**src/rtl/pipe_addsub_acc.sv**
```systemverilog
// Pipelined add/sub/accumulate/load unit with a start/in_ready input handshake,
// a valid/out_ready output handshake, an optional saturation mode and an overflow flag.
module pipe_addsub_acc #(
  parameter int W   = 12,
  parameter int LAT = 1,
  parameter int SAT = 0
) (
  input  logic         clk,
  input  logic         rst,
  input  logic         start,
  input  logic [1:0]   op,
  input  logic [W-1:0] a,
  input  logic [W-1:0] b,
  output logic         in_ready,
  output logic [W-1:0] y,
  output logic         ovf,
  output logic         valid,
  input  logic         out_ready
);

  localparam logic [1:0] OP_ADD  = 2'b00;
  localparam logic [1:0] OP_SUB  = 2'b01;
  localparam logic [1:0] OP_ACC  = 2'b10;
  localparam logic [1:0] OP_LOAD = 2'b11;

  logic [LAT-1:0] stg_valid;
  logic [LAT-1:0] stg_ovf;
  logic [W-1:0]   stg_y [LAT];
  logic [W-1:0]   acc_q;

  logic         stall;
  logic         accept;
  logic [W:0]   r;
  logic         ovf_next;
  logic [W-1:0] y_next;

  assign stall    = stg_valid[LAT-1] && !out_ready;
  assign in_ready = !stall;
  assign accept   = start && in_ready;

  // Compute in W+1 bits so the top bit is the carry (ADD/ACC) or borrow (SUB).
  always_comb begin
    r        = '0;
    ovf_next = 1'b0;
    case (op)
      OP_ADD: begin
        r        = {1'b0, a} + {1'b0, b};
        ovf_next = r[W];
      end
      OP_SUB: begin
        r        = {1'b0, a} - {1'b0, b};
        ovf_next = r[W];
      end
      OP_ACC: begin
        r        = {1'b0, acc_q} + {1'b0, a};
        ovf_next = r[W];
      end
      default: begin
        r        = {1'b0, a};
        ovf_next = 1'b0;
      end
    endcase
    y_next = r[W-1:0];
    if (SAT != 0 && ovf_next) begin
      y_next = (op == OP_SUB) ? '0 : '1;
    end
  end

  // The whole pipe freezes while the head result waits for the consumer.
  always_ff @(posedge clk or posedge rst) begin
    if (rst) begin
      stg_valid <= '0;
      stg_ovf   <= '0;
      acc_q     <= '0;
      for (int i = 0; i < LAT; i++) begin
        stg_y[i] <= '0;
      end
    end else if (!stall) begin
      stg_valid[0] <= accept;
      if (accept) begin
        stg_y[0]   <= y_next;
        stg_ovf[0] <= ovf_next;
      end
      for (int i = 1; i < LAT; i++) begin
        stg_valid[i] <= stg_valid[i-1];
        if (stg_valid[i-1]) begin
          stg_y[i]   <= stg_y[i-1];
          stg_ovf[i] <= stg_ovf[i-1];
        end
      end
      if (accept && (op == OP_ACC || op == OP_LOAD)) begin
        acc_q <= y_next;
      end
    end
  end

  assign y     = stg_y[LAT-1];
  assign ovf   = stg_ovf[LAT-1];
  assign valid = stg_valid[LAT-1];

endmodule
```
**config.mk**
```make
export PLATFORM = asap7
export DESIGN_NAME = pipe_addsub_acc
export DESIGN_NICKNAME = d
export VERILOG_FILES = /design/src/rtl/pipe_addsub_acc.sv
export SDC_FILE = /design/constraint.sdc
export NUM_CORES = 1
export LEC_CHECK = 0
export BUFFER_PORTS_ARGS = -buffer_cell BUFx2_ASAP7_75t_R
export CAP_MARGIN = 0
export CORE_MARGIN = 1
export CORE_UTILIZATION = 45
export CORNER = BC
export CTS_CLUSTER_SIZE = 40
export DETAILED_ROUTE_END_ITERATION = 7
export PLACE_DENSITY_LB_ADDON = 0.08
export REMOVE_ABC_BUFFERS = 1
export SYNTH_ARGS = -nofsm -noshare
export SYNTH_HDL_FRONTEND = slang
export SYNTH_SLANG_ARGS = --single-unit
```
**constraint.sdc**
```tcl
# times in ps, capacitances in fF
create_clock -name clk -period 262 [get_ports clk]
set_input_delay 26.2 -clock clk [delete_from_list [all_inputs] [get_ports clk]]
set_output_delay 26.2 -clock clk [all_outputs]
set_load 0.5 [all_outputs]
```
; After elaboration in Yosys (flattened, before gate mapping)
; Index checks and enable logic that the tools add are counted.
; Widths: inputs -> output; s select.
[word_totals]
inputBits = 30
reg_bits = 26
output_inout_bits = 15
elab_cells = 22
[op_classes]
add_sub_neg = 3
bitwise_logic = 1
reduce_logical = 9
muxes = 2
n_eq_ne = 3
[op_table]
columns = operator, n
row1 = $pmux 12 s3, 1
row2 = $add 12x12->13, 2
row3 = $sub 12x12->13, 1
row4 = $eq 2x2->1 const B, 2
row5 = $reduce_and 2->1, 2
row6 = $logic_and 1x1->1, 3
row7 = $pmux 1 s3, 1
row8 = $eq 2x1->1 const B, 1
row9 = $logic_not 1->1, 2
row10 = $logic_not 2->1, 1
row11 = $logic_or 1x1->1, 1
row12 = $not 1->1, 1

; Logic depth before layout (Yosys ltp)
; Gate-level depths: netlist of the first run.
[logic_depth]
word_depth = 6
ltp_mapped = 11

; Worst setup path before layout of the first run
; No wires, ideal clock.
[synth_timing]
path_type = input to register
from = input port a[0]
to = register acc_q[7]
setup_time_ps = 14.7
t_arrival_ps = 240.8
path_slack_ps = 6.5
path_stages = 11
n_path_buf = 0
path_cell_list = AND2x2 FAx1 INVx1 FAx1 OA211x2 OA31x2 XOR2x2 AND2x2 AO211x2 OA31x2 OA21x2
[synth_between]
elab_chain_len = 2
[synth_rtl]
columns = item, line
row1 = "start, declared", 12  ; input logic [W-1:0] a,
row2 = "$add 12x12->13, or another cell as far along", 55  ; r = {1'b0, acc_q} + {1'b0, a};
row3 = $pmux 12 s3 (*), 45  ; case (op)
row4 = "end signal, assigned", 92  ; acc_q <= y_next;
row5 = "end, declared", 29  ; logic [W-1:0] acc_q;
; Every way passes the cells marked *; elsewhere a longest branch is shown, timed or not.
; A chain may end at the register's enable or synchronous reset.

; Worst setup path in the final report of the first run
[layout_timing]
from = register acc_q[0]
to = register acc_q[8]
[layout_between]
elab_chain_len = 2
[layout_rtl]
columns = item, line
row1 = $add 12x12->13, 55
row2 = $pmux 12 s3, 45
; No other way between the ends.

==> flow_metrics.env, run 1 <==
export IMPL_outcome="complete, no violations"
export IMPL_drtIter0Drc=61
export IMPL_holdPathStages=3
export IMPL_r2r_start="acc_q[0]"
export IMPL_yosysTopAreaCell="DFFASRHQNx1"
export IMPL_clock_sinks=26
export IMPL_critPathLaunch="acc_q[0]"
export IMPL_core_um2=118
export IMPL_cp_num_buf_inv=2
export IMPL_syn_inst=433
export IMPL_grt_max_degree=27
export IMPL_grt_pass1_vias=3813
export IMPL_power_density_nw_per_um2=14100
export IMPL_diodes=0
export IMPL_synthFlopType="DFFASRHQNx1"
export IMPL_leakage_nw=36.7
export IMPL_fp_row_count=40
export IMPL_h_tree_depth=1
export IMPL_pre_cts_slack_ps=-14.6
export IMPL_r2r_end="acc_q[8]"
export IMPL_clk_latency_ps=41
export IMPL_max_freq_mhz=3860
export IMPL_final_setup_tns_ps=0
export IMPL_worst_slack_ps=2.83
export IMPL_cap_viol_max_count=0
export IMPL_ioPinCount=45
export IMPL_vias=4095
export IMPL_ys_seq_elements=26
export IMPL_min_from="start"
export IMPL_final_antenna_net_count=0
export IMPL_ir_drop_v=0.00821
export IMPL_hold_slack_ps=6.17
export IMPL_synth_area_leaders="DFFASRHQNx1, XNOR2x2, AO21x1, AND2x2, MAJx2"
export IMPL_end_kind="flop"
export IMPL_yosysWarnings=1
export IMPL_place_inst=576
export IMPL_tritoncts_num_buffers=3
export IMPL_setup_violations=0
export IMPL_vias_per_cell=7.02
export IMPL_async_reset_ff_share_pct=100
export IMPL_fillers=694
export IMPL_postSynthAreaPerCell_um2=0.124
export IMPL_cts_tree="built"
export IMPL_drive_above_1_share_pct=47.5
export IMPL_area_growth_synth_to_final_pct=11.9
export IMPL_initial_utilization_pct=45.7
export IMPL_crit_path_max_incr_delay_ps=45
export IMPL_crit_type="reg -> reg"
export IMPL_multiInputGateArea_um2=38.8
export IMPL_reg2reg_slack_ps=3
export IMPL_period_needed_ps=259
export IMPL_die_w_um=12.9
export IMPL_grt_overflow_total=0
export IMPL_netlist_area_um2=53.8
export IMPL_skew_ps=3.27
export IMPL_cp_slowest_cell="DFFASRHQNx1"
export IMPL_worstMarginPinSlew_ps=162
export IMPL_r2r_cells=10
export IMPL_crit_family="compound AO/OA/AOI/OAI gates"
export IMPL_place_congestion=0.544
export IMPL_grtUsageTotal_pct=8.35
export IMPL_fp_dieH_um=12.9
export IMPL_final_nets=538
export IMPL_grt_pass1_wl_um=1810
export IMPL_holdPathEnd="valid"
export IMPL_rsz0062_at_grt="true"
export IMPL_critPathRequiredTime_ps=291
export IMPL_dp_final_hpwl_um=945
export IMPL_hold_buffers=0
export IMPL_finalCritPeriodShare_pct=98.9
export IMPL_wl_per_cell_um=1.97
export IMPL_crit_arrival_ps=288
export IMPL_clockRootBuffer="BUFx4"
export IMPL_firstDrtPassIters=4
export IMPL_path_cells="INVx1, AND2x2, FAx1, INVx1, OA211x2, OA31x2, OR3x2, XOR2x2, AO221x1, OA21x2"
export IMPL_critPathMaxFanout=3
export IMPL_port_buffers=44
export IMPL_final_cells=583
export IMPL_cts_buffer_depth=2
export IMPL_path_clk_slew_ps=22
export IMPL_startpoint_type="flop"
export IMPL_yosysSeqAreaShare_pct=18.3
export IMPL_hp_class="in -> reg"
export IMPL_netlist_area_leader_share_pct=18.3
export IMPL_path_depth=10
export IMPL_finalHoldViolations=0
export IMPL_critical_path_most_common_cell="INVx1"
export IMPL_ys_types=49
export IMPL_drc=0
export IMPL_slew_headroom_pct=49.2
export IMPL_regArea_um2=9.86
export IMPL_wl_um=1150
export IMPL_dieArea_um2=167
export IMPL_finalMaxSlewViolations=0
[logic make-up (layout without fill, tap and decap cells)]
group / after synthesis / count (layout) / synth area share (%)
AND/OR/NAND/NOR: 124 / 124 / 21.9
other: 1 / 26 / 0.0813
AO/OA/AOI/OAI: 133 / 133 / 30.1
flip-flops: 26 / 26 / 18.3
XOR/XNOR: 45 / 45 / 13.5
adder cells (fa/ha/maj): 25 / 25 / 6.64
buffers and inverters: 79 / 124 / 9.43
[metrics by stage]
| stage | power (mW) | util [%] | area, µm² |
|---|---|---|---|
| CTS | 0.852 | 51.0 | 60.1 |
| global route | 0.881 | 51.1 | 60.2 |
| detailed placement | 0.773 | 50.6 | 59.6 |
| finish | 0.849 | 51.1 | 60.2 |
| global placement | 0.771 | 50.6 | 59.6 |
| floorplan | 0.664 | - | 52.1 |
[flip-flops by register name (all words and copies together), names as in the netlist]
name	count
valid	1
y	12
acc_q	12
ovf	1
[what timing repair did]
item | 4_1_cts | 5_1_grt
endpoints found under the setup margin | 2 | 4
resized for setup | 0 | 0
setup buffers | 2 | 1
pin swaps | 1 | 6
[metal layers]
layer	vias up	global-route usage [%]	routed length, µm
M1	1592	-	-
M2	2319	18.7	458
M3	158	19.2	616
M4	26	1.35	53
M5	0	0.820	19
M6	0	0	0
M7	-	0	0
[area by class of cell]
class	instances	area share, %
clock inverter	1	0.121
tie	26	1.89
timing repair buffer	68	8.91
multi-input combinational	327	64.5
inverter	52	3.83
tap	80	3.87
sequential	26	16.4
clock buffer	3	0.508
[placed cells by master (no fill, tap or decap), types with 3 or more instances in the layout]
cell / n
OA211x2: 10
FAx1: 4
XNOR2x2: 25
AO31x2: 4
NAND2x1: 27
OA31x2: 6
OA21x2: 24
BUFx3: 23
AO221x1: 7
NOR3x1: 3
NOR2x1: 10
OR3x1: 4
AO222x2: 3
DFFASRHQNx1: 26
MAJx2: 21
AOI211x1: 3
XNOR2x1: 3
XOR2x2: 16
AND3x1: 18
AO21x1: 44
AO32x1: 4
TIEHIx1: 26
INVx1: 50
OR2x2: 10
AND2x2: 34
OAI21x1: 7
AND2x4: 3
NAND3x1: 4
BUFx2: 44
AOI21x1: 7
AO22x1: 3
BUFx4: 3
AND4x1: 5
[how the worst max path moves through the flow]
stage | end | slack [ps]
floorplan | acc_q[7] | 6
global placement | acc_q[7] | -13
detailed placement | acc_q[7] | -15
CTS | acc_q[8] | 2
global route | acc_q[8] | -5
finish | acc_q[8] | 3
[cells in the mapped netlist (6+ instances only)]
| cell type | instances |
|---|---|
| OA21x2 | 24 |
| BUFx6f | 7 |
| BUFx2 | 12 |
| AND2x2 | 34 |
| XOR2x2 | 16 |
| AND3x1 | 18 |
| DFFASRHQNx1 | 26 |
| OA31x2 | 6 |
| AO221x1 | 7 |
| OA211x2 | 10 |
| OAI21x1 | 7 |
| AO21x1 | 44 |
| XNOR2x2 | 25 |
| OR2x2 | 10 |
| NAND2x1 | 27 |
| INVx1 | 50 |
| AOI21x1 | 7 |
| NOR2x1 | 10 |
| MAJx2 | 21 |
[worst min-delay path, stage by stage]
cell	delay, ps
BUFx2	19
INVx1	9
NAND2x1	6
[where the power goes]
part           total (mW)  internal [mW]  switching, mW
Sequential          0.206          0.183         0.0230
Clock              0.0768         0.0298         0.0470
Combinational       0.566          0.315          0.251
Total               0.849          0.528          0.321
Note: power is estimated with default switching activity, not from simulation.
==> run 2: changes to the inputs <==
--- a/config.mk
+++ b/config.mk
@@ -14,6 +14,7 @@
 export DETAILED_ROUTE_END_ITERATION = 7
 export PLACE_DENSITY_LB_ADDON = 0.08
 export REMOVE_ABC_BUFFERS = 1
+export SETUP_SLACK_MARGIN = 20.0
 export SYNTH_ARGS = -nofsm -noshare
 export SYNTH_HDL_FRONTEND = slang
 export SYNTH_SLANG_ARGS = --single-unit
==> flow_metrics.env, run 2 (synthesis gave the netlist of run 1 again) <==
export IMPL_outcome="complete, no violations"
export IMPL_grtUsageTotal_pct=8.38
export IMPL_clk_latency_ps=41
export IMPL_die_w_um=12.9
export IMPL_hold_buffers=0
export IMPL_crit_arrival_ps=286
export IMPL_grt_pass1_vias=3821
export IMPL_slew_headroom_pct=49.1
export IMPL_clock_sinks=26
export IMPL_drive_above_1_share_pct=48.2
export IMPL_dpl_instance_area_um2=59.6
export IMPL_drc=0
export IMPL_holdPathEnd="valid"
export IMPL_r2r_cells=10
export IMPL_place_congestion=0.544
export IMPL_ioPinCount=45
export IMPL_min_from="start"
export IMPL_fillers=697
export IMPL_vias_per_cell=7.00
export IMPL_r2r_end="acc_q[8]"
export IMPL_final_cells=588
export IMPL_drtIter0Drc=60
export IMPL_worstMarginPinSlew_ps=163
export IMPL_setup_violations=0
export IMPL_finalCritPeriodShare_pct=98.2
export IMPL_critPathRequiredTime_ps=291
export IMPL_intPower_mw=0.538
export IMPL_final_nets=543
export IMPL_p_comb_share_pct=67.2
export IMPL_rsz0062_at_grt="true"
export IMPL_clockRootBuffer="BUFx4"
export IMPL_layout_cells_most_common="INVx1"
export IMPL_fp_dieH_um=12.9
export IMPL_clkPwrFrac_pct=8.9
export IMPL_initial_utilization_pct=45.7
export IMPL_holdPathStages=3
export IMPL_diodes=0
export IMPL_hp_class="in -> reg"
export IMPL_firstDrtPassIters=2
export IMPL_startpoint_type="flop"
export IMPL_skew_ps=3.19
export IMPL_power_density_nw_per_um2=14200
export IMPL_final_antenna_net_count=0
export IMPL_vias=4114
export IMPL_power_frac_seq_pct=23.9
export IMPL_dieArea_um2=167
export IMPL_crit_type="reg -> reg"
export IMPL_fp_row_count=40
export IMPL_cts_tree="built"
export IMPL_dp_final_hpwl_um=945
export IMPL_power_switching_mw=0.324
export IMPL_final_cell_mix="INVx1, BUFx2, AO21x1, AND2x2, BUFx3"
export IMPL_grt_overflow_total=0
export IMPL_grt_pass1_wl_um=1820
export IMPL_cts_buffer_depth=2
export IMPL_tritoncts_num_buffers=3
export IMPL_h_tree_depth=1
export IMPL_regArea_um2=9.86
export IMPL_end_kind="flop"
export IMPL_ir_drop_v=0.00821
export IMPL_period_needed_ps=257
export IMPL_place_inst=576
export IMPL_port_buffers=44
export IMPL_stdcell_area_um2=60.7
export IMPL_swShare_pct=37.5
export IMPL_area_growth_synth_to_final_pct=12.7
export IMPL_reg2reg_slack_ps=5
export IMPL_finalMaxSlewViolations=0
export IMPL_finalHoldViolations=0
export IMPL_critPathLaunch="acc_q[0]"
export IMPL_wl_per_cell_um=1.96
export IMPL_cap_viol_max_count=0
export IMPL_multiInputGateArea_um2=38.9
export IMPL_core_um2=118
export IMPL_wl_um=1150
export IMPL_max_freq_mhz=3890
export IMPL_r2r_start="acc_q[0]"
export IMPL_leakage_nw=37.0
export IMPL_grt_max_degree=27
export IMPL_critPathMaxFanout=3
export IMPL_path_clk_slew_ps=22
export IMPL_hold_slack_ps=6.29
run 2: cell types whose count changed in the layout (fill, tap and decap cells not counted):
cell,before,now
AO21x1,44,43
AO21x2,0,1
BUFx3,23,28
run 2: layout make-up:
class                           count  share of cell area, %
Sequential cell                    26                   16.2
Inverter                           52                   3.80
Clock inverter                      1                  0.120
Tie cell                           26                   1.87
Timing Repair Buffer               73                   9.57
Clock buffer                        3                  0.505
Multi-Input combinational cell    327                   64.0
Tap cell                           80                   3.85
run 2: worst max-delay path by stage:
stage | endpoint | cells past startpoint
4_1_cts | acc_q[8] | 10
6_report | acc_q[8] | 10
2_1_floorplan | acc_q[7] | 11
3_5_place_dp | acc_q[7] | 12
5_1_grt | acc_q[8] | 10
3_3_place_gp | acc_q[7] | 12
run 2: per-layer routing:
metal / wire length [µm] / track usage [%] / up-vias / share of wire [%]
M1: - / - / 1603 / -
M2: 451 / 18.8 / 2309 / 39
M3: 620 / 19.2 / 176 / 54
M4: 60 / 1.35 / 26 / 5.2
M5: 19 / 0.820 / 0 / 1.7
M6: 0 / 0 / 0 / 0
M7: 0 / 0 / - / 0
run 2: stage by stage:
step / worst slack, ps / power, mW / util, % / setup TNS [ps]
global route: -2.22 / 0.894 / 51.5 / -3.98
CTS: 2.66 / 0.854 / 51.1 / 0
global placement: -13.0 / 0.771 / 50.6 / -28.8
detailed placement: -14.6 / 0.773 / 50.6 / -33.6
floorplan: 6.22 / 0.664 / - / 0
finish: 4.62 / 0.862 / 51.5 / 0
run 2: worst max-delay path: stages, from the launching register on:
cell and delay, ps:
DFFASRHQNx1 45, INVx1 10, AND2x2 17, FAx1 25, INVx1 9, OA211x2 30
OA31x2 21, OR3x2 24, XOR2x2 23, AO221x1 22, OA21x2 17
run 2: timing repair:
item / in CTS / in global routing
hold endpoints to repair: 0 / 0
setup buffers: 3 / 5
gates resized for setup: 0 / 1
endpoints found under the setup margin: 7 / 13
pin swaps: 9 / 6
run 2: power groups by stage:
| stage | Clock (mW) | Combinational, mW | Sequential (mW) |
|---|---|---|---|
| floorplan | 0 | 0.454 | 0.210 |
| finish | 0.0767 | 0.579 | 0.206 |
| global placement | 0 | 0.560 | 0.211 |
| global route | 0.0815 | 0.604 | 0.208 |
| CTS | 0.0783 | 0.569 | 0.207 |
| detailed placement | 0 | 0.561 | 0.211 |
